===== src/rtl/counter_sequencer.sv =====
// Job sequencer for an external load/enable/up-down counter: runs a configurable number of
// passes from a start value to an end value, with pause and abort control.
module counter_sequencer #(
    parameter int unsigned WIDTH  = 4,
    parameter int unsigned REPS_W = 4
) (
    input  logic              clk,
    input  logic              reset,
    input  logic              start,
    input  logic [WIDTH-1:0]  cfg_start,
    input  logic [WIDTH-1:0]  cfg_end,
    input  logic              cfg_up,
    input  logic [REPS_W-1:0] cfg_reps,
    input  logic              pause,
    input  logic              abort,
    input  logic [WIDTH-1:0]  ctr_count,
    output logic              ctr_load,
    output logic [WIDTH-1:0]  ctr_load_in,
    output logic              ctr_enable,
    output logic              ctr_up,
    output logic              busy,
    output logic              done,
    output logic [REPS_W-1:0] pass_cnt
);

    typedef enum logic [1:0] {StIdle, StLoad, StRun, StDone} state_e;

    state_e            state_q, state_d;
    logic [WIDTH-1:0]  start_q, start_d;
    logic [WIDTH-1:0]  end_q, end_d;
    logic              up_q, up_d;
    logic [REPS_W-1:0] reps_q, reps_d;
    logic [REPS_W-1:0] pass_cnt_q, pass_cnt_d;
    logic              at_end;

    assign at_end   = (ctr_count == end_q);
    assign pass_cnt = pass_cnt_q;

    always_comb begin
        state_d     = state_q;
        start_d     = start_q;
        end_d       = end_q;
        up_d        = up_q;
        reps_d      = reps_q;
        pass_cnt_d  = pass_cnt_q;
        ctr_load    = 1'b0;
        ctr_load_in = '0;
        ctr_enable  = 1'b0;
        ctr_up      = 1'b0;
        busy        = 1'b0;
        done        = 1'b0;

        unique case (state_q)
            StIdle: begin
                if (start) begin
                    start_d    = cfg_start;
                    end_d      = cfg_end;
                    up_d       = cfg_up;
                    reps_d     = (cfg_reps == '0) ? REPS_W'(1) : cfg_reps;
                    pass_cnt_d = '0;
                    state_d    = StLoad;
                end
            end
            StLoad: begin
                busy        = 1'b1;
                ctr_load    = 1'b1;
                ctr_load_in = start_q;
                ctr_up      = up_q;
                state_d     = abort ? StIdle : StRun;
            end
            StRun: begin
                busy       = 1'b1;
                ctr_up     = up_q;
                ctr_enable = !pause && !at_end;
                if (abort) begin
                    state_d = StIdle;
                end else if (at_end) begin
                    pass_cnt_d = pass_cnt_q + REPS_W'(1);
                    state_d    = (pass_cnt_d < reps_q) ? StLoad : StDone;
                end
            end
            StDone: begin
                busy    = 1'b1;
                done    = 1'b1;
                state_d = StIdle;
            end
            default: state_d = StIdle;
        endcase

        // Outputs are forced quiet for the whole reset cycle, not just after the edge.
        if (reset) begin
            ctr_load    = 1'b0;
            ctr_load_in = '0;
            ctr_enable  = 1'b0;
            ctr_up      = 1'b0;
            busy        = 1'b0;
            done        = 1'b0;
        end
    end

    always_ff @(posedge clk) begin
        if (reset) begin
            state_q    <= StIdle;
            start_q    <= '0;
            end_q      <= '0;
            up_q       <= 1'b0;
            reps_q     <= '0;
            pass_cnt_q <= '0;
        end else begin
            state_q    <= state_d;
            start_q    <= start_d;
            end_q      <= end_d;
            up_q       <= up_d;
            reps_q     <= reps_d;
            pass_cnt_q <= pass_cnt_d;
        end
    end

endmodule


===== config.mk =====
export PLATFORM = asap7
export DESIGN_NAME = counter_sequencer
export DESIGN_NICKNAME = d
export VERILOG_FILES = /design/src/rtl/counter_sequencer.sv
export SDC_FILE = /design/constraint.sdc
export NUM_CORES = 1
export LEC_CHECK = 0
export BUFFER_PORTS_ARGS = -buffer_cell BUFx2_ASAP7_75t_R
export CORE_AREA = 1 1 7.1 7.3
export CORNER = BC
export DETAILED_ROUTE_END_ITERATION = 7
export DIE_AREA = 0 0 8.1 8.3
export GPL_ROUTABILITY_DRIVEN = 0
export PLACE_DENSITY = 0.71
export SYNTH_ARGS = -nofsm -noshare
export SYNTH_HDL_FRONTEND = slang
export SYNTH_SLANG_ARGS = --single-unit
export TNS_END_PERCENT = 100

===== constraint.sdc =====
# times in ps, capacitances in fF
create_clock -name clk -period 200 [get_ports clk]
set_input_delay 10 -clock clk [delete_from_list [all_inputs] [get_ports clk]]
set_output_delay 10 -clock clk [all_outputs]
set_load 3 [all_outputs]

Word level (Yosys, flattened, before mapping)
Index checks and enable logic that the tools add are counted.
{"block": "word_totals", "reg_bits": 19, "inputBits": 22}
{"block": "op_classes", "add_sub_neg": 1, "magnitude_cmp": 1, "eq_ne": 8, "muxes": 23, "reduce_logical": 11}
{"operator": "$mux W4", "n": 6}
{"operator": "$mux W1", "n": 10}
{"operator": "$mux W2", "n": 5}
{"operator": "$pmux W2 S4", "n": 1}
{"operator": "$pmux W4 S2", "n": 1}
{"operator": "$ne A2 B2 Y1 const B", "n": 3}
{"operator": "$add A4 B1 Y4 const B", "n": 1}
{"operator": "$eq A2 B2 Y1 const B", "n": 2}
{"operator": "$eq A4 B4 Y1", "n": 1}
{"operator": "$logic_not A4 Y1", "n": 1}
{"operator": "$lt A4 B4 Y1", "n": 1}
{"operator": "$reduce_and A2 Y1", "n": 2}
{"operator": "$reduce_and A4 Y1", "n": 1}
{"operator": "$ne A3 B3 Y1 const B", "n": 1}
{"operator": "$reduce_or A3 Y1", "n": 1}
{"operator": "$eq A2 B1 Y1 const B", "n": 1}
{"operator": "$logic_not A1 Y1", "n": 2}
{"operator": "$logic_not A2 Y1", "n": 1}
{"operator": "$reduce_bool A2 Y1", "n": 1}
{"operator": "$reduce_or A2 Y1", "n": 1}
{"operator": "$logic_and A1 B1 Y1", "n": 1}

Logic depth before layout (Yosys ltp)
Gate-level depths: netlist (run 1).
{"block": "depth", "word_depth": 6, "mapped_depth": 7, "ltp_nobuf": 5}

Least setup slack after synthesis (run 1)
OpenSTA, ideal clock, no wires.
{"block": "synth_timing", "kind": "reg-to-reg", "startpoint": "reg state_q[0]", "endpoint": "reg pass_cnt_q[3], in the netlist pass_cnt[3]", "arrival_time_ps": 167.7, "required_time_ps": 189.9, "setup_slack_ps": 22.2, "stages_incl_launch_ff": 7, "period_less_slack_ps": 177.8, "cell_sequence": "DFFHQNx1 > INVx2 > OR3x1 > BUFx6f > AO32x1 > OR2x2 > OA211x2"}
{"block": "synth_between", "elab_chain_cells": 3, "word_cells_on_any_way": 8, "classes_between": "eq/ne (4); mux (1); reduce/logical (3)"}
{"element": "start: declaration", "line": "28", "source": "state_e state_q, state_d;"}
{"element": "start signal: assignment", "line": "103", "source": "state_q <= StIdle;"}
{"element": "start signal: assignment", "line": "110", "source": "state_q <= state_d;"}
{"element": "$eq A2 B2 Y1 or $logic_not A2 Y1 (tied branches)", "line": "53", "source": "unique case (state_q)"}
{"element": "$ne A2 B2 Y1 (no line) or $reduce_bool A2 Y1 (tied branches)"}
{"element": "$reduce_and A4 Y1 (no line)"}
{"element": "end signal: assignment", "line": "115", "source": "pass_cnt_q <= pass_cnt_d;"}
{"element": "end: declaration", "line": "33", "source": "logic [REPS_W-1:0] pass_cnt_q, pass_cnt_d;"}
Parallel ways exist; a longest one is shown, timed or not.
A chain may end at the register's enable or synchronous reset.

Worst setup path after layout (run 1)
{"block": "layout_timing", "startpoint": "reg state_q[1]", "endpoint": "out ctr_enable"}
{"block": "layout_between", "elab_chain_cells": 3}
{"element": "$eq A2 B2 Y1", "line": "53"}
{"element": "$mux W1", "line": "53"}
{"element": "$mux W1", "line": "91", "source": "if (reset) begin"}
{"element": "end: declaration", "line": "19", "source": "output logic ctr_enable,"}
Every way passes these cells.

==> results.json, run 1 <==
{
  "finalNonFillerCells": 215,
  "via_count": 1199,
  "numCtsBuffers": 3,
  "grt-ovfl-total": 0,
  "dpl.cell_count": 197,
  "avgSynthCellArea_um2": 0.129,
  "m3_length_um": 134,
  "die_width_um": 8.10,
  "syn_to_final_growth_pct": 31.3,
  "cts.sinks": 19,
  "dieHeight_um": 8.30,
  "syn_inst": 120,
  "reg2reg_depth": 6,
  "p_per_area_nw_per_um2": 15500,
  "finalSetupViolCount": 0,
  "layout.nets": 192,
  "clock_path_buffers": 2,
  "synth_area_um2": 15.5,
  "first_iter_violations": 30,
  "fin_ws_ps": 5.84,
  "crit_slowest_cell": "DFFHQNx1",
  "cp_slowest_stage_delay_ps": 60,
  "route.detailed.drc": 0,
  "drt_wl_total_um": 295,
  "path_class": "flop to output pin",
  "postRouteAntennaNets": 0,
  "leakage_nw": 12.3,
  "period_share": 0.971,
  "drv_slew": 0,
  "cp_num_buf_inv": 2,
  "fin_util": 0.541,
  "maxCapViolations": 0,
  "track_usage": 0.0576,
  "setup_tns_ps": 0,
  "via_per_inst": 5.58,
  "relSlewSlack": 0.761,
  "dr_wl_m4_um": 28,
  "syn_nets": 142,
  "endpoint_kind": "output pin",
  "status": "finished clean",
  "port_buffers": 34,
  "core_um2": 37.6,
  "ys_seq_area_frac": 0.358,
  "cp_cell_sequence": "INVx4, AND2x2, AND2x2, AND3x1, BUFx2",
  "clk_latency_ps": 34,
  "min_path_type": "input pin to flop",
  "wl_per_cell_um": 1.37,
  "dieArea_um2": 67.2,
  "dpl.hpwl_um": 231,
  "rsz0062_at_grt": "false",
  "tritoncts": "done",
  "grt_pass1_vias": 1238,
  "cp-start-kind": "flop",
  "crit_path_frequent_cell": "AND2x2",
  "critical_path_depth": 5,
  "diodes": 0,
  "max_freq_ghz": 5.15,
  "clk_pin_slew_worst_paths_ps": 23,
  "grt_pass1_wl_um": 495,
  "ctsResizeCount": 0,
  "fin_crit_ps": 194,
  "top_layer": "M5",
  "worstPathRequired_ps": 190,
  "skew_ps": 2.34,
  "crit_fanout": 8,
  "crit_arrival_ps": 184,
  "drt-m2-wl_um": 118,
  "cts_root_buffer": "BUFx2",
  "start_util": 0.412,
  "rows": 23,
  "dpl_worst_slack_ps": 20.8,
  "yosysUniqueCellTypes": 27,
  "hold_viol": 0,
  "drtPass1Iterations": 2,
  "worst_slew_pin_slew_ps": 76.6,
  "hold-path-cell-count": 3,
  "htree_num_levels": 1,
  "grt_max_degree": 19,
  "synth-warning-count": 1,
  "drive_gt1_frac": 0.521,
  "ys_ff_latch": 19,
  "ir_worst_vdd_mv": 4.29,
  "cpLargestDelayFamily": "flip-flops",
  "pin_count": 35
}
-- layout make-up --
class	count	area, µm²
repair buffers	52	3.86
fillers	205	17.2
well taps	46	1.34
inverters	14	0.671
flip-flops and latches	19	5.54
clock buffers	4	0.292
multi-input cells	80	8.62
-- metal layers --
layer  GRT usage  vias up
M1             -      510
M2         0.120      603
M3         0.114       68
M4        0.0226       18
M5        0.0263        0
M6             0        0
M7             0        -
-- worst min-delay path: stages --
cell and delay, ps:
BUFx2 10, BUFx2 19, AOI211x1 9
-- what timing repair did --
action                                  in CTS  in global routing
hold buffers                                13                  0
endpoints found under the setup margin       0                  1
setup buffers                                0                  1
endpoints found under the hold margin       14                  0
-- kinds of logic after synthesis --
| group | count (synthesis) | synth area share |
|---|---|---|
| buffers and inverters | 21 | 0.0857 |
| AOI/OAI and AO/OA | 30 | 0.235 |
| xor gates and xnor gates | 6 | 0.0659 |
| DFF | 19 | 0.358 |
| and+or+nand+nor | 44 | 0.255 |
-- cell usage in the layout, fill, tap and decap left out, types with 2 or more instances in the layout --
cell,Yosys,final
BUFx2,5,51
DFFHQNx1,19,19
NAND2x1,13,13
OA211x2,13,13
INVx1,12,12
OR3x1,10,10
NOR2x1,6,6
OA21x2,6,6
AND2x2,6,6
BUFx3,0,5
XNOR2x1,4,4
AND3x1,4,4
AO21x1,4,4
XNOR2x2,2,2
AND5x1,2,2
-- where the power goes --
group | internal (mW) | switching (mW)
logic | 0.0458 | 0.0339
clock network | 0.0268 | 0.0442
registers | 0.155 | 0.0101
-- worst paths after layout --
kind | from | endpoint | slack (ps)
max | state_q[1] | ctr_enable | 6
min | reset | reps_q[0] | 2
max reg2reg | end_q[3] | pass_cnt[1] | 19
min reg2reg | reps_q[0] | reps_q[0] | 45
-- state kept, by name, indices dropped and copies added (netlist names) --
signal / flops
up_q: 1
state_q: 2
reps_q: 4
pass_cnt: 4
end_q: 4
start_q: 4
-- synth_stat cells --
master,n,share of area
XNOR2x1,4,0.045
OR5x1,1,0.0075
OA31x2,1,0.014
OA21x2,6,0.040
INVx4,1,0.0056
AOI211x1,1,0.011
NOR2x1,6,0.034
OR2x2,1,0.0056
NAND2x1,13,0.073
INVx1,12,0.034
AOI22x1,1,0.0094
DFFHQNx1,19,0.36
AND5x1,2,0.015
XNOR2x2,2,0.021
OR3x1,10,0.056
OA221x2,1,0.015
AND3x1,4,0.023
OR4x1,1,0.0066
AO32x1,1,0.0075
AO22x1,1,0.0085
AO221x1,1,0.0094
AO21x1,4,0.023
INVx2,1,0.0038
AND2x2,6,0.034
BUFx6f,2,0.019
OA211x2,13,0.098
BUFx2,5,0.024
-- per-stage QoR --
stage | total power [mW] | hold WS (ps) | instance area [µm²]
after floorplan | 0.228 | 21.1 | 15.5
after global placement | 0.243 | 28.1 | 19.0
after detailed placement | 0.244 | 28.3 | 19.0
after CTS | 0.318 | 0.754 | 20.2
after global routing | 0.326 | 1.95 | 20.3
final | 0.316 | 2.08 | 20.3
Note: power is estimated with default switching activity, not from simulation.
==> run 2, diff against run 1 <==
--- a/config.mk
+++ b/config.mk
@@ -11,6 +11,7 @@
 export DETAILED_ROUTE_END_ITERATION = 7
 export DIE_AREA = 0 0 8.1 8.3
 export GPL_ROUTABILITY_DRIVEN = 0
+export GPL_TIMING_DRIVEN = 0
 export PLACE_DENSITY = 0.71
 export SYNTH_ARGS = -nofsm -noshare
 export SYNTH_HDL_FRONTEND = slang
==> run 2 against run 1 <==
Sequential share of layout area decreased by 0.65 points. Total power increased by 1.9%. Clock skew increased by 0.62 ps.
==> results.json, run 2 (same netlist as run 1, synthesis figures left out) <==
{
  "dpl_worst_slack_ps": 12.7,
  "m3_length_um": 155,
  "critPathCapture": "ctr_enable",
  "r2r-end": "reps_q[3]",
  "fin_crit_ps": 191,
  "dpl.hpwl_um": 242,
  "start_util": 0.412,
  "fin_util": 0.554,
  "via_per_inst": 5.85,
  "dieHeight_um": 8.30,
  "crit_slowest_cell": "DFFHQNx1",
  "postRouteAntennaNets": 0,
  "pin_count": 35,
  "grt_pass1_wl_um": 538,
  "clock_path_buffers": 2,
  "path_class": "flop to output pin",
  "diodes": 0,
  "hold_viol": 0,
  "first_iter_violations": 24,
  "crit_fanout": 4,
  "dieArea_um2": 67.2,
  "worstReg2RegStart": "state_q[0]",
  "cts_root_buffer": "BUFx2",
  "drt_wl_total_um": 326,
  "cts.sinks": 19,
  "leakage_nw": 12.9,
  "grt_pass1_vias": 1266,
  "clk_latency_ps": 34,
  "wl_per_cell_um": 1.48,
  "crit_arrival_ps": 181,
  "drt-m2-wl_um": 122,
  "cp_slowest_stage_delay_ps": 46,
  "via_count": 1287,
  "rsz0062_at_grt": "false",
  "layout_commonest_cell": "BUFx2",
  "core_um2": 37.6,
  "final_cell_mix": "BUFx2 (55), DFFHQNx1 (19), NAND2x1 (13), OA211x2 (13), INVx1 (12)",
  "dr_wl_m4_um": 33,
  "relSlewSlack": 0.851,
  "die_width_um": 8.10,
  "worstPathRequired_ps": 190,
  "reg2reg_depth": 6,
  "htree_num_levels": 1,
  "min_path_type": "input pin to flop",
  "track_usage": 0.0624,
  "drtPass1Iterations": 2,
  "cp-start-kind": "flop",
  "worst_slew_pin_slew_ps": 47.6,
  "finalSetupViolCount": 0,
  "grt_max_degree": 11,
  "grt-ovfl-total": 0,
  "cp_cell_sequence": "XNOR2x1, OR4x1, AND2x2, AND3x1, BUFx2",
  "rrSetupSlack_ps": 17,
  "max_freq_ghz": 5.23,
  "num-fill-cells": 203,
  "ir_worst_vdd_mv": 4.38,
  "skew_ps": 2.97,
  "port_buffers": 33,
  "maxCapViolations": 0,
  "layout.nets": 197,
  "setup_tns_ps": 0,
  "rows": 23,
  "tritoncts": "done",
  "crit_start": "end_q[1]",
  "endpoint_kind": "output pin",
  "drv_slew": 0,
  "clk_pin_slew_worst_paths_ps": 25,
  "p_per_area_nw_per_um2": 15500,
  "fin_ws_ps": 8.81,
  "status": "finished clean",
  "route.detailed.drc": 0,
  "top_layer": "M5",
  "drive_gt1_frac": 0.534,
  "numCtsBuffers": 3,
  "syn_to_final_growth_pct": 34.5,
  "period_share": 0.956
}
-- run 2: power breakdown --
part | switching (mW) | internal [mW] | total, mW
combinational | 0.0357 | 0.0492 | 0.0849
clock | 0.0446 | 0.0268 | 0.0713
sequential | 0.0105 | 0.155 | 0.166
total | 0.0908 | 0.231 | 0.322
-- run 2: routing by layer --
| layer | track usage | up-vias |
|---|---|---|
| M1 | - | 519 |
| M6 | 0 | 0 |
| M7 | 0 | - |
| M2 | 0.129 | 672 |
| M5 | 0.0237 | 0 |
| M4 | 0.0262 | 18 |
| M3 | 0.126 | 78 |
-- run 2: timing repair --
action | in CTS | in global routing
endpoints found under the setup margin | 0 | 1
setup buffers | 0 | 4
hold buffers | 13 | 0
resized for setup | 0 | 0
hold endpoints to repair | 14 | 0
-- run 2: how the worst min path moves through the flow --
stage / cells after the start / slack, ps / start / to
after floorplan: 1 / 21 / cfg_end[0] / end_q[0]
final: 3 / 3 / reset / pass_cnt[0]
after detailed placement: 2 / 29 / reset / reps_q[0]
after global placement: 2 / 29 / reset / reps_q[0]
after CTS: 3 / 2 / reset / reps_q[0]
after global routing: 3 / 3 / reset / pass_cnt[0]
-- run 2: final cells by class --
class | count | area, µm² | share of cell area
buffer | 7 | 0.656 | 0.0315
clock buffer | 4 | 0.292 | 0.0140
inverter | 14 | 0.671 | 0.0322
multi-input combinational | 80 | 8.62 | 0.414
sequential | 19 | 5.54 | 0.266
tap | 46 | 1.34 | 0.0644
timing repair buffer | 50 | 3.70 | 0.178
-- run 2: per-stage QoR --
stage | total power [mW] | std cells | instance area (µm²) | hold slack [ps]
after floorplan | 0.228 | 120 | 15.5 | 21.1
after global placement | 0.245 | 199 | 19.2 | 28.5
after detailed placement | 0.246 | 199 | 19.2 | 28.5
after CTS | 0.319 | 216 | 20.5 | 2.28
after global routing | 0.330 | 220 | 20.8 | 3.42
final | 0.322 | 220 | 20.8 | 3.01
-- run 2: worst max-delay path: cells and delay by family (launching register included) --
family,cells,cell delay [ps]
simple gates,3,66
flops,1,46
xor+xnor,1,18
buf+inv,1,16
==> run 3, diff against run 2 <==
--- a/config.mk
+++ b/config.mk
@@ -6,13 +6,16 @@
 export NUM_CORES = 1
 export LEC_CHECK = 0
 export BUFFER_PORTS_ARGS = -buffer_cell BUFx2_ASAP7_75t_R
-export CORE_AREA = 1 1 7.1 7.3
+export CELL_PAD_IN_SITES_DETAIL_PLACEMENT = 0
+export CELL_PAD_IN_SITES_GLOBAL_PLACEMENT = 1
+export CORE_AREA = 1 1 7.3 7.5
 export CORNER = BC
+export CTS_BUF_LIST = BUFx4_ASAP7_75t_R
 export DETAILED_ROUTE_END_ITERATION = 7
-export DIE_AREA = 0 0 8.1 8.3
+export DIE_AREA = 0 0 8.3 8.5
 export GPL_ROUTABILITY_DRIVEN = 0
 export GPL_TIMING_DRIVEN = 0
-export PLACE_DENSITY = 0.71
+export PLACE_DENSITY = 0.83
 export SYNTH_ARGS = -nofsm -noshare
 export SYNTH_HDL_FRONTEND = slang
 export SYNTH_SLANG_ARGS = --single-unit
==> run 3 against run 2 <==
Non-clock buffer count rose by 3. Total power grew 5.1%. Utilization decreased by 1.1 points. Largest power group unchanged. Critical path type unchanged. Die area up 4.9%. Highest routed layer unchanged. Clock skew shrank 0.84 ps.
==> results.json, run 3 (same netlist as run 1, synthesis figures left out) <==
{
  "status": "finished clean",
  "worst_slew_pin_slew_ps": 47.0,
  "syn_to_final_growth_pct": 36.4,
  "layout.nets": 200,
  "maxCapViolations": 0,
  "dieHeight_um": 8.50,
  "ctsResizeCount": 0,
  "worstPathRequired_ps": 190,
  "num-fill-cells": 224,
  "cp_cell_sequence": "XNOR2x1, OR4x1, AND2x2, AND3x1, BUFx2",
  "path_class": "flop to output pin",
  "dieArea_um2": 70.6,
  "fin_util": 0.543,
  "leakage_nw": 13.2,
  "diodes": 0,
  "grt_pass1_vias": 1295,
  "rrSetupSlack_ps": 17,
  "hold_viol": 0,
  "ir_worst_vdd_mv": 4.83,
  "numCtsBuffers": 3,
  "finalSetupViolCount": 0,
  "drtPass1Iterations": 4,
  "final_cell_mix": "BUFx2 (53), DFFHQNx1 (19), NAND2x1 (13), OA211x2 (13), INVx1 (12)",
  "dpl.hpwl_um": 247,
  "drt_wl_total_um": 325,
  "track_usage": 0.0635,
  "regArea_um2": 5.54,
  "drv_slew": 0,
  "wl_per_cell_um": 1.46,
  "min_from": "cfg_start[3]",
  "drive_gt1_frac": 0.542,
  "cts.sinks": 19,
  "cp_num_buf_inv": 1,
  "start_util": 0.398,
  "reg2reg_depth": 6,
  "core_um2": 38.9,
  "cp_slowest_stage_delay_ps": 45,
  "period_share": 0.952,
  "grt_max_degree": 12,
  "clock_path_buffers": 2,
  "hold-path-cell-count": 3,
  "setup_tns_ps": 0,
  "first_iter_violations": 3,
  "critical_path_depth": 5,
  "grt-ovfl-total": 0,
  "grt_pass1_wl_um": 564,
  "route.detailed.drc": 0,
  "port_buffers": 33,
  "cpLargestDelayFamily": "simple AND/OR/NAND/NOR gates",
  "fin_crit_ps": 190,
  "cp-start-kind": "flop",
  "min_path_type": "input pin to flop",
  "layout_commonest_cell": "BUFx2",
  "tritoncts": "done",
  "die_width_um": 8.30,
  "htree_num_levels": 1,
  "cts_root_buffer": "BUFx4",
  "clk_latency_ps": 39,
  "postRouteAntennaNets": 0,
  "skew_ps": 2.13,
  "rsz0062_at_grt": "false",
  "endpoint_kind": "output pin",
  "crit_slowest_cell": "DFFHQNx1",
  "max_freq_ghz": 5.25,
  "holdWs_ps": 1.05,
  "p_per_area_nw_per_um2": 16000,
  "rows": 23,
  "via_per_inst": 5.63,
  "fin_ws_ps": 9.59,
  "worstReg2RegStart": "end_q[1]",
  "multi_input_area_um2": 8.62,
  "pin_count": 35,
  "dpl_worst_slack_ps": 13.2,
  "clk_pin_slew_worst_paths_ps": 17,
  "crit_arrival_ps": 180,
  "r2r-end": "pass_cnt[3]",
  "min_to": "start_q[3]",
  "relSlewSlack": 0.853,
  "via_count": 1255,
  "crit_fanout": 2
}
-- run 3: cell types whose count changed in the layout (fill, tap and decap cells not counted) --
cell / before / now
INVx2: 1 / 2
BUFx3: 4 / 5
BUFx2: 55 / 53
BUFx4: 0 / 3
-- run 3: report_power, final --
| group | total (mW) | switching [mW] | internal (mW) |
|---|---|---|---|
| logic | 0.0865 | 0.0358 | 0.0506 |
| clock network | 0.0860 | 0.0483 | 0.0378 |
| registers | 0.166 | 0.0102 | 0.156 |
| total | 0.338 | 0.0943 | 0.244 |
-- run 3: timing repair --
item | CTS | global route
endpoints found under the hold margin | 16 | 0
setup buffers | 5 | 0
hold buffers | 15 | 0
endpoints found under the setup margin | 1 | 0
-- run 3: worst min-delay path: cells and delay by family --
| kind | cells | cell delay [ps] |
|---|---|---|
| compound gates | 1 | 21 |
| buf+inv | 2 | 22 |
-- run 3: layer usage --
| layer | routed length [µm] | global-route usage | vias up | share of wire |
|---|---|---|---|---|
| M4 | 36 | 0.0369 | 18 | 0.11 |
| M7 | 0 | 0 | - | 0 |
| M1 | - | - | 526 | - |
| M3 | 159 | 0.134 | 70 | 0.49 |
| M2 | 119 | 0.122 | 641 | 0.37 |
| M6 | 0 | 0 | 0 | 0 |
| M5 | 10 | 0.0154 | 0 | 0.031 |
-- run 3: area by class of cell --
class | count | area share
Multi-Input combinational cell | 80 | 0.408
Sequential cell | 19 | 0.262
Timing Repair Buffer | 53 | 0.186
Tap cell | 46 | 0.0635
Inverter | 14 | 0.0317
Buffer | 7 | 0.0311
Clock buffer | 3 | 0.0145
Clock inverter | 1 | 0.00276
-- run 3: worst max path at each step --
stage / from / to / slack, ps
finish: end_q[1] / ctr_enable / 10
global route: state_q[1] / ctr_enable / 4
CTS: state_q[1] / ctr_enable / 10
detailed placement: state_q[0] / pass_cnt[3] / 13
global placement: state_q[0] / pass_cnt[3] / 14
floorplan: state_q[0] / pass_cnt[3] / 22
-- run 3: through the flow --
step	total power, mW	area (µm²)	instances
global route	0.347	21.1	223
floorplan	0.228	15.5	120
detailed placement	0.246	19.2	199
global placement	0.246	19.2	199
CTS	0.340	21.1	223
finish	0.338	21.1	223
